$ cat src/rtl/spi_slave_frame_pkg.sv
// spi_slave_pkg: frame states, command codes and counter-width helper shared by spi_slave_frame
package spi_slave_pkg;

    typedef enum logic [2:0] {
        IDLE,
        CHK_CMD,
        WRITE,
        READ_ADD,
        READ_DATA,
        TX_WAIT,
        TX_SHIFT,
        DONE
    } state_t;

    localparam logic [1:0] CMD_WR_ADDR = 2'b00;
    localparam logic [1:0] CMD_WR_DATA = 2'b01;
    localparam logic [1:0] CMD_RD_ADDR = 2'b10;
    localparam logic [1:0] CMD_RD_DATA = 2'b11;

    function automatic int spi_width_f(input int w);
        return $clog2(w + 2);
    endfunction

endpackage

$ cat src/rtl/spi_slave_frame_if.sv
// spi_slave_frame_if: SPI pins plus command-word and read-data handshake to the memory controller
interface spi_slave_frame_if #(
    parameter int DATA_W = 8
);
    logic              ss_n;
    logic              mosi;
    logic              miso;
    logic [DATA_W+1:0] rx_data;
    logic              rx_valid;
    logic [DATA_W-1:0] tx_data;
    logic              tx_valid;
    logic              tx_ack;
    logic              busy;
    logic              rx_err;

    modport slave (
        input  ss_n, mosi, tx_data, tx_valid,
        output miso, rx_data, rx_valid, tx_ack, busy, rx_err
    );

    modport master (
        output ss_n, mosi, tx_data, tx_valid,
        input  miso, rx_data, rx_valid, tx_ack, busy, rx_err
    );
endinterface

$ cat src/rtl/spi_slave_frame_shreg.sv
// spi_shreg: bidirectional shift register with parallel load, used for both RX and TX paths
module spi_shreg #(
    parameter int WIDTH = 8
) (
    input  logic             clk,
    input  logic             rst,
    input  logic             load_i,
    input  logic             shift_i,
    input  logic             msb_first_i,
    input  logic             ser_i,
    input  logic [WIDTH-1:0] din_i,
    output logic [WIDTH-1:0] q_o
);
    logic [WIDTH-1:0] q_q;

    assign q_o = q_q;

    // load wins over shift; shifting moves toward the MSB when msb_first_i, else toward the LSB
    always_ff @(posedge clk or posedge rst) begin
        if (rst) q_q <= '0;
        else if (load_i) q_q <= din_i;
        else if (shift_i) q_q <= msb_first_i ? {q_q[WIDTH-2:0], ser_i} : {ser_i, q_q[WIDTH-1:1]};
    end
endmodule

$ cat src/rtl/spi_slave_frame.sv
// spi_slave_frame: SPI slave frame decoder with read-data return; SPI_SLAVE_PARITY_EN adds odd parity per word
module spi_slave_frame
    import spi_slave_pkg::*;
#(
    parameter int DATA_W    = 8,
    parameter bit MSB_FIRST = 1'b1
) (
    input logic              clk,
    input logic              rst,
    spi_slave_frame_if.slave bus
);
    localparam int W  = DATA_W + 2;
    localparam int CW = spi_width_f(W);
    localparam logic [CW-1:0] LAST_TX = CW'(DATA_W - 1);
`ifdef SPI_SLAVE_PARITY_EN
    localparam logic [CW-1:0] LAST_RX = CW'(W);
`else
    localparam logic [CW-1:0] LAST_RX = CW'(W - 1);
`endif

    state_t            state_q, state_d;
    logic [CW-1:0]     cnt_q, cnt_d;
    logic              rd_pending_q, rd_pending_d;
    logic [W-1:0]      rx_data_q, rx_data_d;
    logic [W-1:0]      rx_q, word;
    logic [DATA_W-1:0] tx_q;
    logic              rx_valid_q, rx_valid_d;
    logic              rx_err_q, rx_err_d;
    logic              tx_ack_q, tx_ack_d;
    logic              busy_q;
    logic              abort, rx_shift, tx_load, tx_shift, word_ok;
    logic              unused_bits;

`ifdef SPI_SLAVE_PARITY_EN
    // the word is already complete when the parity bit arrives; odd parity over word plus parity bit
    assign word    = rx_q;
    assign word_ok = ^{rx_q, bus.mosi};
`else
    // the last word bit arrives on the completing edge, so splice it in ahead of the shift register
    assign word    = MSB_FIRST ? {rx_q[W-2:0], bus.mosi} : {bus.mosi, rx_q[W-1:1]};
    assign word_ok = 1'b1;
`endif

    assign abort        = (state_q != IDLE) && bus.ss_n;
    assign bus.miso     = MSB_FIRST ? tx_q[DATA_W-1] : tx_q[0];
    assign bus.rx_data  = rx_data_q;
    assign bus.rx_valid = rx_valid_q;
    assign bus.rx_err   = rx_err_q;
    assign bus.tx_ack   = tx_ack_q;
    assign bus.busy     = busy_q;
    assign unused_bits  = ^{tx_q, rx_q};

    spi_shreg #(.WIDTH(W)) u_rx (
        .clk         (clk),
        .rst         (rst),
        .load_i      (1'b0),
        .shift_i     (rx_shift),
        .msb_first_i (MSB_FIRST),
        .ser_i       (bus.mosi),
        .din_i       ('0),
        .q_o         (rx_q)
    );

    // TX shifts in zeros, so miso falls to 0 by itself once the last bit has gone; abort clears it at once
    spi_shreg #(.WIDTH(DATA_W)) u_tx (
        .clk         (clk),
        .rst         (rst),
        .load_i      (tx_load | abort),
        .shift_i     (tx_shift),
        .msb_first_i (MSB_FIRST),
        .ser_i       (1'b0),
        .din_i       (tx_load ? bus.tx_data : '0),
        .q_o         (tx_q)
    );

    // frame decode: next state, bit counter, pending-read flag and one-cycle strobes
    always_comb begin
        state_d      = state_q;
        cnt_d        = '0;
        rd_pending_d = rd_pending_q;
        rx_data_d    = rx_data_q;
        rx_valid_d   = 1'b0;
        rx_err_d     = 1'b0;
        tx_ack_d     = 1'b0;
        rx_shift     = 1'b0;
        tx_load      = 1'b0;
        tx_shift     = 1'b0;
        if (abort) begin
            state_d = IDLE;
            if (state_q == TX_WAIT || state_q == TX_SHIFT) rd_pending_d = 1'b0;
        end else begin
            case (state_q)
                IDLE:    state_d = bus.ss_n ? IDLE : CHK_CMD;
                CHK_CMD: state_d = !bus.mosi ? WRITE : rd_pending_q ? READ_DATA : READ_ADD;
                WRITE, READ_ADD, READ_DATA: begin
                    rx_shift = 1'b1;
                    cnt_d    = cnt_q + 1'b1;
                    if (cnt_q == LAST_RX) begin
                        cnt_d      = '0;
                        rx_valid_d = word_ok;
                        rx_err_d   = !word_ok;
                        if (word_ok) rx_data_d = word;
                        if (word_ok && state_q == READ_ADD) rd_pending_d = 1'b1;
                        state_d = (word_ok && state_q == READ_DATA) ? TX_WAIT : DONE;
                    end
                end
                TX_WAIT: begin
                    if (bus.tx_valid) begin
                        tx_load  = 1'b1;
                        tx_ack_d = 1'b1;
                        state_d  = TX_SHIFT;
                    end
                end
                TX_SHIFT: begin
                    tx_shift = 1'b1;
                    cnt_d    = cnt_q + 1'b1;
                    if (cnt_q == LAST_TX) begin
                        cnt_d        = '0;
                        rd_pending_d = 1'b0;
                        state_d      = DONE;
                    end
                end
                default: state_d = state_q;
            endcase
        end
    end

    // state and registered outputs; busy tracks the state being entered so it has no extra lag
    always_ff @(posedge clk or posedge rst) begin
        if (rst) begin
            state_q      <= IDLE;
            cnt_q        <= '0;
            rd_pending_q <= 1'b0;
            rx_data_q    <= '0;
            rx_valid_q   <= 1'b0;
            rx_err_q     <= 1'b0;
            tx_ack_q     <= 1'b0;
            busy_q       <= 1'b0;
        end else begin
            state_q      <= state_d;
            cnt_q        <= cnt_d;
            rd_pending_q <= rd_pending_d;
            rx_data_q    <= rx_data_d;
            rx_valid_q   <= rx_valid_d;
            rx_err_q     <= rx_err_d;
            tx_ack_q     <= tx_ack_d;
            busy_q       <= state_d != IDLE;
        end
    end
endmodule

$ cat src/flat_wrapper.sv
// flat-port wrapper written by rule: the top's interface ports become plain ports
module spi_slave_frame_flat import spi_slave_pkg::*;
#(
    parameter int DATA_W    = 8,
    parameter bit MSB_FIRST = 1'b1
)
  (clk, rst, bus_ss_n, bus_mosi, bus_tx_data, bus_tx_valid, bus_miso, bus_rx_data, bus_rx_valid, bus_tx_ack, bus_busy, bus_rx_err);
  spi_slave_frame_if #(.DATA_W(DATA_W)) bus_i ();
  input logic clk;
  input logic rst;
  input wire logic [$bits(bus_i.ss_n)-1:0] bus_ss_n;
  input wire logic [$bits(bus_i.mosi)-1:0] bus_mosi;
  input wire logic [$bits(bus_i.tx_data)-1:0] bus_tx_data;
  input wire logic [$bits(bus_i.tx_valid)-1:0] bus_tx_valid;
  output wire logic [$bits(bus_i.miso)-1:0] bus_miso;
  output wire logic [$bits(bus_i.rx_data)-1:0] bus_rx_data;
  output wire logic [$bits(bus_i.rx_valid)-1:0] bus_rx_valid;
  output wire logic [$bits(bus_i.tx_ack)-1:0] bus_tx_ack;
  output wire logic [$bits(bus_i.busy)-1:0] bus_busy;
  output wire logic [$bits(bus_i.rx_err)-1:0] bus_rx_err;
  assign bus_i.ss_n = bus_ss_n;
  assign bus_i.mosi = bus_mosi;
  assign bus_i.tx_data = bus_tx_data;
  assign bus_i.tx_valid = bus_tx_valid;
  assign bus_miso = bus_i.miso;
  assign bus_rx_data = bus_i.rx_data;
  assign bus_rx_valid = bus_i.rx_valid;
  assign bus_tx_ack = bus_i.tx_ack;
  assign bus_busy = bus_i.busy;
  assign bus_rx_err = bus_i.rx_err;
  spi_slave_frame #(.DATA_W(DATA_W), .MSB_FIRST(MSB_FIRST)) u_core (.clk(clk), .rst(rst), .bus(bus_i));
endmodule
$ cat config.mk
export PLATFORM = ihp-sg13g2
export DESIGN_NAME = spi_slave_frame_flat
export DESIGN_NICKNAME = d
export VERILOG_FILES = /design/src/rtl/spi_slave_frame_pkg.sv /design/src/rtl/spi_slave_frame_if.sv /design/src/rtl/spi_slave_frame_shreg.sv /design/src/rtl/spi_slave_frame.sv /design/src/flat_wrapper.sv
export SDC_FILE = /design/constraint.sdc
export NUM_CORES = 1
export LEC_CHECK = 0
export ABC_CLOCK_PERIOD_IN_PS = 1500
export BUFFER_PORTS_ARGS = -buffer_cell sg13g2_buf_4
export CAP_MARGIN = 20
export CORE_UTILIZATION = 56
export DETAILED_ROUTE_END_ITERATION = 6
export GPL_TIMING_DRIVEN = 0
export MAX_ROUTING_LAYER = Metal4
export PLACE_DENSITY = 0.81
export SYNTH_ARGS = -nofsm -noshare
export SYNTH_HDL_FRONTEND = slang
export SYNTH_SLANG_ARGS = --single-unit
export TNS_END_PERCENT = 1
$ cat constraint.sdc
create_clock -name clk -period 1.5 [get_ports clk]
set_clock_uncertainty 0.15 [all_clocks]
set_input_delay 0.3 -clock clk [delete_from_list [all_inputs] [get_ports clk]]
set_output_delay 0.3 -clock clk [all_outputs]
set_load 0.05 [all_outputs]
; ---- Yosys cells after proc, flatten, opt, wreduce, memory -nomap -nowiden
; Cells that the tools add are included.
[word_totals]
in_bits = 13
output_inout_bits = 15
regBits = 38
[op_classes]
n_eq_ne = 12
addsub = 1
muxes = 32
n_reduce_logical = 10
bitwise = 2
[op_table]
columns = cell, n
row1 = two-way mux 8 bit, 3
row2 = two-way mux 3 bit, 6
row3 = two-way mux 1 bit, 16
row4 = one-hot mux 3 bit (5 select lines), 1
row5 = two-way mux 4 bit, 3
row6 = equality test 3 bit (second input constant), 3
row7 = nonzero test 3 bit, 3
row8 = one-hot mux 4 bit (2 select lines), 1
row9 = equality test 3 x 2 -> 1 bit (second input constant), 2
row10 = != test 3 x 1 -> 1 bit (second input constant), 2
row11 = AND reduction 5 bit, 1
row12 = adder 4 x 1 -> 4 bit (second input constant), 1
row13 = equality test 4 x 3 -> 1 bit (second input constant), 1
row14 = equality test 4 bit (second input constant), 1
row15 = equality test 3 x 1 -> 1 bit (second input constant), 1
row16 = zero test 3 bit, 1
row17 = != test 3 x 2 -> 1 bit (second input constant), 1
row18 = AND reduction 3 bit, 1
row19 = OR reduction 3 bit, 1
row20 = two-way mux 2 bit, 1
row21 = != test 2 bit (second input constant), 1
row22 = one-hot mux 1 bit (2 select lines), 1
row23 = nonzero test 2 bit, 1
row24 = logical AND 1 bit, 1
row25 = 3 further kinds, 3

; ---- Logic depth before layout (Yosys ltp)
; Gate-level depths: netlist (run 1).
[depth]
depth_word = 6
mapped_depth = 7
depth_no_buf = 4

; ---- Hierarchy
; From an unflattened synthesis (run 1), not the netlist that was laid out.
[unflattened]
hier_cells = 187
area_unflattened_um2 = 3922.7
[by_module_without_submodules]
columns = mod, n_inst, cells_each, seq_area_each_um2, area_each_um2
row1 = spi_slave_frame, 1, 107, 1028.8, 1926.9
row2 = spi_shreg at u_core.u_rx, 1, 44, 489.9, 1101.3
row3 = spi_shreg at u_core.u_tx, 1, 36, 391.9, 894.5

; ---- Worst setup path before layout (run 1)
; No wires, ideal clock.
[synth_path]
path_kind = reg-to-reg
start = register u_core.state_q[2]
end = register u_core.rx_data_q[0] (netlist: u_core.bus.rx_data[0])
path_buffers = 1
setup_slack_ps = 397
t_required_ps = 1227
t_arrival_ps = 830
stages_incl_launch_ff = 6
cell_sequence = dfrbpq_1 nor2b_2 a21oi_2 nor3_2 buf_8 mux2_1
[synth_via]
elab_chain_cells = 4
elab_cells_between_ends = 8
classes_between = 3 x eq/ne / 1 x bitwise / 4 x reduce/logical
[synth_lines]
columns = element, line
row1 = start: declaration, spi_slave_frame.sv:21  ; state_t state_q, state_d;
row2 = start signal: assignment, spi_slave_frame.sv:140  ; state_q <= state_d;
row3 = branches (longest 3 deep; another with equality test 3 x 2 -> 1 bit), -
row4 = AND reduction 3 bit (no line) (*), -
row5 = end signal: assignment, spi_slave_frame.sv:143  ; rx_data_q <= rx_data_d;
row6 = end: declaration, spi_slave_frame.sv:24  ; logic [W-1:0] rx_data_q, rx_data_d;
; Mark *: on every way between the ends.
; A chain may end at the register's enable or synchronous reset.

; ---- Worst setup path after layout (run 1)
[layout_path]
start = register u_core.state_q[2]
end = register u_core.u_tx.q_q[7] (netlist: u_core.u_tx.q_o[7])
[layout_via]
elab_chain_cells = 5
elab_cells_between_ends = 12
classes_between = 2 x eq/ne / 6 x mux / 1 x bitwise / 3 x reduce/logical
[layout_lines]
columns = element, line
row1 = equality test 3 bit / nonzero test 3 bit (equally long branches), -
row2 = two-way mux 1 bit / logical AND 1 bit (equally long branches), -
row3 = two-way mux 1 bit (*), -
row4 = net u_core.tx_ack_d, spi_slave_frame.sv:29  ; logic tx_ack_q, tx_ack_d;
row5 = two-way mux 8 bit / OR 1 bit (equally long branches), "spi_slave_frame.sv:72, spi_slave_frame.sv:68"
row6 = two-way mux 8 bit / nonzero test 2 bit (equally long branches), -
row7 = end signal: assignment, spi_slave_frame_shreg.sv:21  ; else if (load_i) q_q <= din_i;
row8 = end signal: assignment, spi_slave_frame_shreg.sv:22  ; else if (shift_i) q_q <= msb_first_i ? {q_q[WIDTH-2:0], ser_i} : {ser_i, q_q[WIDTH-1:1]};
row9 = end: declaration, spi_slave_frame_shreg.sv:14  ; logic [WIDTH-1:0] q_q;
; Mark *: on every way through the listed nets, which the timed path passes. The rest lies on a longest branch.

==> impl_metrics.yaml, run 1 <==
cells_and_area:
  fin_area_um2: 3810
  multi_input_area_um2: 1100
  fillCellCount: 240
  regArea_um2: 1860
  n_antenna_cell: 0
  area_growth_pct: 20.0
  drive_gt1_frac: 0.277
  final_nets: 219
sta:
  period_needed_ns: 1.41
  relSlewSlack: 0.904
  hold_slack_ns: 0.0963
  fmax_ghz: 0.711
  setup-tns-final_ns: 0
  layout_setup_ws_ns: 0.0931
  tightest_slew_ns: 0.240
  hold_violations: 0
  setup_viol: 0
  drv_fanout: 0
  rsz0062_at_grt: "no"
  slew_violations: 0
  period_share: 0.938
die:
  die_area_um2: 12200
  die_h_um: 110
  tapCellCount: 0
  floorplan.initialDensity: 0.590
  die_w_um: 110
  core_um2: 5380
  std_cell_rows: 19
  ios: 28
synth:
  synth_comb_area_leader: "simple AND/OR/NAND/NOR gates"
  synthMuxAreaShare: 0.109
  synth_top_area_share: 0.587
  yosys_register_bits: 38
  synth.cell_area_um2: 3170
  mappedNetlistNets: 168
  yosysSeqAreaShare: 0.587
  ys_types: 32
  synthSimpleGateAreaFrac: 0.123
  yosysTopAreaCell: "dfrbpq_1"
  synth_ff_type: "dfrbpq_1"
  syn_avg_cell_area_um2: 20.5
  synthTopCellsByCount: "dfrbpq_1 (38), mux2_1 (18), inv_1 (12)"
  synth_compound_area_frac: 0.110
  post-synth-top-count-cell: "dfrbpq_1"
  syn-instance-count: 155
  synth_xor_area_frac: 0.00458
  ys_warn_count: 1
  synth.area.top_cells: "dfrbpq_1 (59%), mux2_1 (10%), a221oi_1 (2.7%), o21ai_1 (2.6%), nand2_1 (2.5%)"
clocking:
  cts_buffer_depth: 2
  clk_pin_slew_ns: 0.04
  ctsHoldBuffers: 0
  numCtsBuffers: 9
  cts-root-buf: "buf_4"
  cts_tree: "built"
  clkLatencyLatePin_ns: 0.22
  numClockSinks: 38
  cts_setup_buffers: 0
  htreeDepth: 3
setup_path:
  cp_top_family: "buffers and inverters"
  critPathRequiredTime_ns: 1.43
  crit_type: "register to register"
  endpoint_kind: "register"
  crit_chain: "buf_8 > buf_2 > and2_1 > buf_4 > and3_1 > buf_4 > buf_2 > nand2_1 > a22oi_1"
  path_max_fanout: 8
  critical_path_buf_inv_count: 5
  cp-start-kind: "register"
  crit_path_top_delay_cell: "dfrbpq_1"
  critPathMaxStageDelay_ns: 0.21
  cp.arrival_ns: 1.34
route:
  wl_per_cell_um: 25.9
  drt_iter0_markers: 68
  viasPerCell: 6.37
  drc_errors: 0
  wirelength_um: 5330
  vias: 1313
  drtPass1Iterations: 4
  ant_nets: 0
status:
  outcome: "finished clean"
placement:
  dpl-instance-area_um2: 3650
  finalWeightedCongestion: 0.600
  post-place-ws_ns: -0.0701
  post-dp-hpwl_um: 4050
  portBuffers: 26
global_routing:
  grt_pass1_vias: 1318
  grt_pass1_wl_um: 8300
  grt_usage: 0.0897
  grt_start_max_net_pins: 9
  antenna_found_initial: 0
  gr-total-overflow: 0
power_and_ir_drop:
  powerDensity_nw_per_um2: 613
  p_leak_nw: 126
  ir_drop_mv: 2.63
run:
  cap_viol_max_count: 0
min_path:
  hold_path_class: "input port to register"
per-layer routing:
| layer | GRT usage | wire [um] | up-vias | part of all wire |
|---|---|---|---|---|
| Metal3 | 0.0896 | 2230 | 51 | 0.42 |
| Metal2 | 0.180 | 2890 | 594 | 0.54 |
| Metal1 | - | - | 668 | - |
| Metal5 | - | 0 | - | 0 |
| Metal4 | 0 | 214 | 0 | 0.040 |
kinds of logic after synthesis:
logic type | Yosys count
AND/OR/NAND/NOR | 42
flip-flops | 38
AO/OA/AOI/OAI | 32
buffers and inverters | 22
multiplexers | 19
XOR/XNOR | 1
other | 1
final cells by class:
class,count,share of cell area
flip-flops and latches,38,0.489
inverters,12,0.0172
repair buffers,40,0.130
clock inverters,2,0.00286
multi-input cells,94,0.289
tie cells,1,0.00191
plain buffers,10,0.0362
clock buffers,9,0.0343
placed cells by master, fill, tap and decap left out, types with 3 or more instances in the layout:
cell type and n:
buf_4 40, dfrbpq_1 38, mux2_1 18, inv_1 14
buf_1 11, nand2_1 11, o21ai_1 9, a21oi_1 7
a22oi_1 7, a221oi_1 6, buf_2 6, nor2_1 5
and2_1 4, or2_1 3, nor3_1 3
stage by stage:
stage | cells | power, W | utilization
after global routing | 206 | 0.00242 | 0.708
after detailed placement | 195 | 0.00190 | 0.679
after global placement | 181 | 0.00187 | 0.660
after CTS | 206 | 0.00234 | 0.706
after floorplan | 155 | 0.00181 | -
final | 206 | 0.00233 | 0.708
power by group:
| group | total (W) | switching, W | internal [W] |
|---|---|---|---|
| registers | 0.00165 | 0.0000709 | 0.00158 |
| logic | 0.000231 | 0.000109 | 0.000122 |
| clock network | 0.000451 | 0.000227 | 0.000224 |
worst paths after layout:
kind | startpoint | endpoint | slack [ns] | cells after the start
max | u_core.state_q[2] | u_core.u_tx.q_o[7] | 0.09 | 9
min in group asynchronous | rst | u_core.state_q[0] | 0.31 | 3
min | bus_tx_data[4] | u_core.u_tx.q_o[4] | 0.1 | 3
min reg2reg | u_core.u_tx.q_o[3] | u_core.u_tx.q_o[3] | 0.16 | 2
max in group asynchronous | rst | u_core.bus.rx_data[2] | 0.57 | 4
max reg2reg | u_core.state_q[2] | u_core.u_tx.q_o[7] | 0.09 | 9
state kept, by name (all words and copies together) (netlist names):
name	flops
u_core.bus.tx_ack	1
u_core.u_tx.q_o	8
u_core.bus.rx_data	10
u_core.rd_pending_q	1
u_core.u_rx.q_o	9
u_core.bus.busy	1
u_core.cnt_q	4
u_core.bus.rx_valid	1
u_core.state_q	3
tightest hold or removal path, delay by kind of cell:
family,cells,cell delay (ns)
AOI/OAI and AO/OA,1,0.04
buffers and inverters,1,0.06
and+or+nand+nor,1,0.03
repair_timing:
item | 4_1_cts | 5_1_grt
hold endpoints to repair | 0 | 0
resized for setup | 4 | 2
endpoints found under the setup margin | 18 | 10
Power figures use the tool's default switching activity.
==> run 2: changes to the inputs <==
Settings changed: CORE_UTILIZATION 56 to 58, SYNTH_HIERARCHICAL from default to 1.
==> run 2 against run 1 <==
- flip-flop and latch count is 1 higher
- largest cell class unchanged
- wire length is 20% higher
- largest power group unchanged
- area after synthesis is 24% higher
- via count is 17% higher
- synthesized cell count is 21% higher
- critical path type unchanged
==> impl_metrics.yaml, run 2 <==
status:
  outcome: "finished clean"
die:
  die_w_um: 117
  die_h_um: 117
  core_um2: 6480
  std_cell_rows: 21
  tapCellCount: 0
  die_area_um2: 13700
  ios: 28
  floorplan.initialDensity: 0.606
placement:
  finalWeightedCongestion: 0.596
  post-dp-hpwl_um: 4690
  portBuffers: 26
  post-place-ws_ns: -0.135
  dp_cells: 237
setup_path:
  ff2ff_path_depth: 7
  path_depth: 7
  r2r_start: "u_core/state_q[2]"
  cp.arrival_ns: 1.37
  cp_top_family: "simple AND/OR/NAND/NOR gates"
  crit_type: "register to register"
  path_max_fanout: 8
  crit_chain: "buf_2 > buf_1 > nand2_1 > o21ai_1 > nand2_1 > nand2_2 > mux2_1"
  rrSetupSlack_ns: 0.09
  crit_path_top_delay_cell: "dfrbpq_1"
  critical_path_buf_inv_count: 2
  critPathRequiredTime_ns: 1.46
  cp-endpoint: "u_core/u_tx/q_o[1]"
  startpoint: "u_core/state_q[2]"
  cp-start-kind: "register"
  endpoint_kind: "register"
  critPathMaxStageDelay_ns: 0.21
  path_common_cell: "nand2_1"
  worstReg2RegEnd: "u_core/u_tx/q_o[1]"
synth:
  synthTopCellsByCount: "mux2_1 (64), dfrbpq_1 (39), and2_1 (9)"
  syn-instance-count: 187
  syn_avg_cell_area_um2: 21.0
  synth.area.top_cells: "dfrbpq_1 (49%), mux2_1 (30%), buf_16 (2.3%), and2_1 (2.1%), a21oi_1 (1.9%)"
  ys_types: 29
  synth.cell_area_um2: 3920
  yosysSeqAreaShare: 0.487
  synth_top_area_share: 0.487
  synth_ff_type: "dfrbpq_1"
  ys_warn_count: 6
  yosysTopAreaCell: "dfrbpq_1"
  yosys_register_bits: 39
  post-synth-top-count-cell: "mux2_1"
route:
  viasPerCell: 6.17
  dr_wl_metal3_um: 2450
  metal4_length_um: 168
  drtPass1Iterations: 4
  vias: 1531
  drc_errors: 0
  drt_iter0_markers: 113
  wl_metal2_um: 3750
  wl_per_cell_um: 25.7
  ant_nets: 0
  wirelength_um: 6370
sta:
  fmax_ghz: 0.709
  relSlewSlack: 0.905
  slew_violations: 0
  layout_setup_ws_ns: 0.0887
  period_share: 0.941
  setup-tns-final_ns: 0
  tightest_slew_ns: 0.239
  period_needed_ns: 1.41
  hold_violations: 0
  drv_fanout: 0
  rsz0062_at_grt: "no"
  setup_viol: 0
cells_and_area:
  area_growth_pct: 18.9
  fillCellCount: 286
  stdcell_count: 248
  final_common_cell: "mux2_1"
  final_nets: 262
  drive_gt1_frac: 0.214
  layout_common_cells: "mux2_1 (64), dfrbpq_1 (39), buf_4 (36)"
  n_antenna_cell: 0
clocking:
  cts-root-buf: "buf_4"
  cts_buffer_depth: 2
  numCtsBuffers: 9
  clkLatencyLatePin_ns: 0.22
  cts_tree: "built"
  numClockSinks: 39
  clk_pin_slew_ns: 0.04
  htreeDepth: 3
global_routing:
  grt_pass1_wl_um: 10500
  gr-total-overflow: 0
  grt_pass1_vias: 1639
  grt_usage: 0.0968
  grt_start_max_net_pins: 11
  antenna_found_initial: 0
run:
  cap_viol_max_count: 0
min_path:
  hold_path_class: "input port to register"
power_and_ir_drop:
  powerDensity_nw_per_um2: 464
  p_leak_nw: 149
  total_power_w: 0.00216
  ir_drop_mv: 3.06
==> run 2: how the worst min path moves through the flow <==
| stage | startpoint | to | slack (ns) | cells after the start |
|---|---|---|---|---|
| floorplan | u_core/rd_pending_q | u_core/rd_pending_q | 0.12 | 2 |
| global placement | u_core/rd_pending_q | u_core/rd_pending_q | 0.14 | 2 |
| detailed placement | u_core/rd_pending_q | u_core/rd_pending_q | 0.14 | 2 |
| CTS | bus_mosi | u_core/bus.rx_data[0] | 0.14 | 2 |
| global route | bus_mosi | u_core/bus.rx_data[0] | 0.13 | 2 |
| finish | bus_mosi | u_core/bus.rx_data[0] | 0.15 | 2 |
==> run 2: final cells by class <==
cell class | count | area [um^2] | area share
Buffer | 10 | 187 | 0.0401
Clock buffer | 9 | 131 | 0.0280
Clock inverter | 1 | 5.44 | 0.00117
Inverter | 8 | 45.4 | 0.00972
Multi-Input combinational cell | 127 | 1760 | 0.378
Sequential cell | 39 | 1910 | 0.410
Tie cell | 16 | 116 | 0.0249
Timing Repair Buffer | 38 | 508 | 0.109
==> run 2: timing repair <==
item,CTS,global route
hold buffers,0,0
pin swaps,0,1
gates resized for setup,4,6
setup buffers,0,2
endpoints found under the setup margin,16,24
==> run 2: cell families after synthesis <==
| group | synth area share |
|---|---|
| xor+xnor | 0.00740 |
| simple gates | 0.101 |
| compound gates | 0.0384 |
| mux | 0.301 |
| buf+inv | 0.0611 |
| other cells | 0.00370 |
| flops | 0.487 |
==> run 2: per-stage QoR <==
stage | area (um^2) | hold WS (ns) | util
after floorplan | 4020 | 0.121 | -
after global placement | 4400 | 0.137 | 0.680
after detailed placement | 4470 | 0.142 | 0.691
after CTS | 4620 | 0.145 | 0.713
after global routing | 4660 | 0.128 | 0.720
final | 4660 | 0.149 | 0.720
==> run 2: per-layer routing <==
metal	vias to the layer above	GRT usage	share of wire
Metal5	-	-	0
Metal4	0	0.000346	0.026
Metal3	44	0.0943	0.38
Metal2	701	0.197	0.59
Metal1	786	-	-
==> run 2: power by group <==
| part | switching, W | total (W) | internal (W) |
|---|---|---|---|
| sequential | 0.0000293 | 0.00148 | 0.00145 |
| clock | 0.000227 | 0.000449 | 0.000222 |
| combinational | 0.0000943 | 0.000235 | 0.000140 |
| total | 0.000350 | 0.00216 | 0.00181 |
==> run 3: changes to the inputs <==
Settings changed: CELL_PAD_IN_SITES_DETAIL_PLACEMENT from default to 0, CELL_PAD_IN_SITES_GLOBAL_PLACEMENT from default to 1, CORE_UTILIZATION 58 to 46, PLACE_DENSITY 0.81 to default, PLACE_DENSITY_LB_ADDON from default to 0.1, SYNTH_HIERARCHICAL 1 to default.
==> run 3 against run 2 <==
- fmax decreased by 0.44%
- final area decreased by 18%
- flip-flop and latch count decreased by 1
- clock-buffer cell count unchanged
- core utilization decreased by 14 points
- largest cell class unchanged
==> impl_metrics.yaml, run 3 (synthesis results as in run 1) <==
status:
  outcome: "finished clean"
clocking:
  htreeDepth: 3
  numClockSinks: 38
  cts_setup_buffers: 0
  clk_pin_slew_ns: 0.04
  clkLatencyLatePin_ns: 0.22
  cts_tree: "built"
  cts-root-buf: "buf_4"
  numCtsBuffers: 9
  cts_buffer_depth: 2
route:
  wl_per_cell_um: 25.6
  vias: 1232
  drt_iter0_markers: 58
  drtPass1Iterations: 4
  dr_wl_metal3_um: 2290
  viasPerCell: 5.98
  metal4_length_um: 20
  wl_metal2_um: 2960
  ant_nets: 0
  wirelength_um: 5270
  drc_errors: 0
global_routing:
  antenna_found_initial: 0
  gr-total-overflow: 0
  use_metal4: 0
  grtUsagemetal2: 0.146
  grt_pass1_vias: 1321
  use_metal3: 0.0877
  grt_pass1_wl_um: 8520
  grt_start_max_net_pins: 9
  grt_usage: 0.0787
  grt.busiest_layer: "Metal2"
min_path:
  hold_path_class: "input port to register"
sta:
  period_needed_ns: 1.42
  fmax_ghz: 0.705
  hold_violations: 0
  relSlewSlack: 0.908
  tightest_slew_ns: 0.231
  period_share: 0.945
  slew_violations: 0
  setup-tns-final_ns: 0
  drv_fanout: 0
  rsz0062_at_grt: "no"
  setup_viol: 0
setup_path:
  endpoint_kind: "register"
  cp-start-kind: "register"
  cp.arrival_ns: 1.37
  critPathRequiredTime_ns: 1.46
  crit_type: "register to register"
  path_max_fanout: 8
cells_and_area:
  largest_reg_flops: 10
  final_nets: 219
  fillCellCount: 328
  n_antenna_cell: 0
  fin_area_um2: 3810
  final_common_cell: "buf_4"
  drive_gt1_frac: 0.277
  layout_common_cells: "buf_4 (40), dfrbpq_1 (38), mux2_1 (18)"
  area_growth_pct: 20.0
die:
  die_h_um: 118
  floorplan.initialDensity: 0.484
  tapCellCount: 0
  ios: 28
  std_cell_rows: 21
  die_w_um: 118
  die_area_um2: 13900
  core_um2: 6550
placement:
  dpl-instance-area_um2: 3650
  portBuffers: 26
  finalWeightedCongestion: 0.559
  post-dp-hpwl_um: 4010
power_and_ir_drop:
  p_leak_nw: 199
  ir_drop_mv: 4.19
  powerDensity_nw_per_um2: 610
run:
  cap_viol_max_count: 0
==> run 3: changes by cell type in the layout (fill, tap and decap cells not counted), sizes merged, moves of 3 or more <==
cell / previous run / this run
and2: 9 / 4
inv: 9 / 14
or2: 1 / 5
tielo: 14 / 1
nor2: 8 / 5
o21ai: 6 / 9
mux2: 65 / 19
nand2: 7 / 12
a22oi: 1 / 7
nor3: 8 / 4
a221oi: 0 / 6
==> run 3: worst paths after layout <==
path / start / to / slack (ns) / cells past startpoint
max: u_core.state_q[1] / u_core.bus.rx_data[7] / 0.08 / 8
min: bus_tx_data[3] / u_core.u_tx.q_o[3] / 0.09 / 3
max reg2reg: u_core.state_q[1] / u_core.bus.rx_data[7] / 0.08 / 8
min reg2reg: u_core.u_tx.q_o[4] / u_core.u_tx.q_o[4] / 0.16 / 2
max in group asynchronous: rst / u_core.bus.rx_data[8] / 0.64 / 4
min in group asynchronous: rst / u_core.u_tx.q_o[3] / 0.33 / 3
==> run 3: final cells by class <==
type                    instances  area, um^2  area share
tie cells                       1        7.26     0.00191
repair buffers                 40         494       0.130
inverters                      12        65.3      0.0172
plain buffers                  10         138      0.0362
flip-flops and latches         38        1860       0.489
multi-input cells              94        1100       0.289
clock inverters                 2        10.9     0.00286
clock buffers                   9         131      0.0343
==> run 3: critical path, cell delays in order (launching register included) <==
cell	delay (ns)
dfrbpq_1	0.18
buf_4	0.09
buf_2	0.12
nor2b_2	0.14
a21oi_2	0.05
nor3_2	0.15
buf_8	0.12
buf_4	0.12
mux2_1	0.18
==> run 3: timing repair <==
| item | CTS | global route |
|---|---|---|
| pin swaps | 0 | 0 |
| resized for setup | 3 | 3 |
| endpoints found under the setup margin | 18 | 22 |
| hold buffers | 0 | 0 |
| hold endpoints to repair | 0 | 0 |
==> run 3: layer usage <==
layer | part of all wire | vias up
Metal1 | - | 666
Metal2 | 0.56 | 556
Metal3 | 0.43 | 10
Metal4 | 0.0038 | 0
Metal5 | 0 | -
==> run 3: per-stage QoR <==
step / instances / setup WS, ns / util / total power [W] / hold slack [ns]
6_report: 206 / 0.0825 / 0.581 / 0.00232 / 0.0907
4_1_cts: 206 / 0.0245 / 0.579 / 0.00234 / 0.0853
5_1_grt: 206 / 0.00257 / 0.581 / 0.00241 / 0.0777
2_1_floorplan: 155 / 0.181 / - / 0.00181 / 0.125
3_3_place_gp: 181 / -0.112 / 0.542 / 0.00187 / 0.136
3_5_place_dp: 195 / -0.117 / 0.557 / 0.00189 / 0.143
==> run 3: power breakdown <==
part	switching (W)	internal [W]
clock	0.000220	0.000223
sequential	0.0000696	0.00158
combinational	0.000106	0.000122
total	0.000395	0.00193
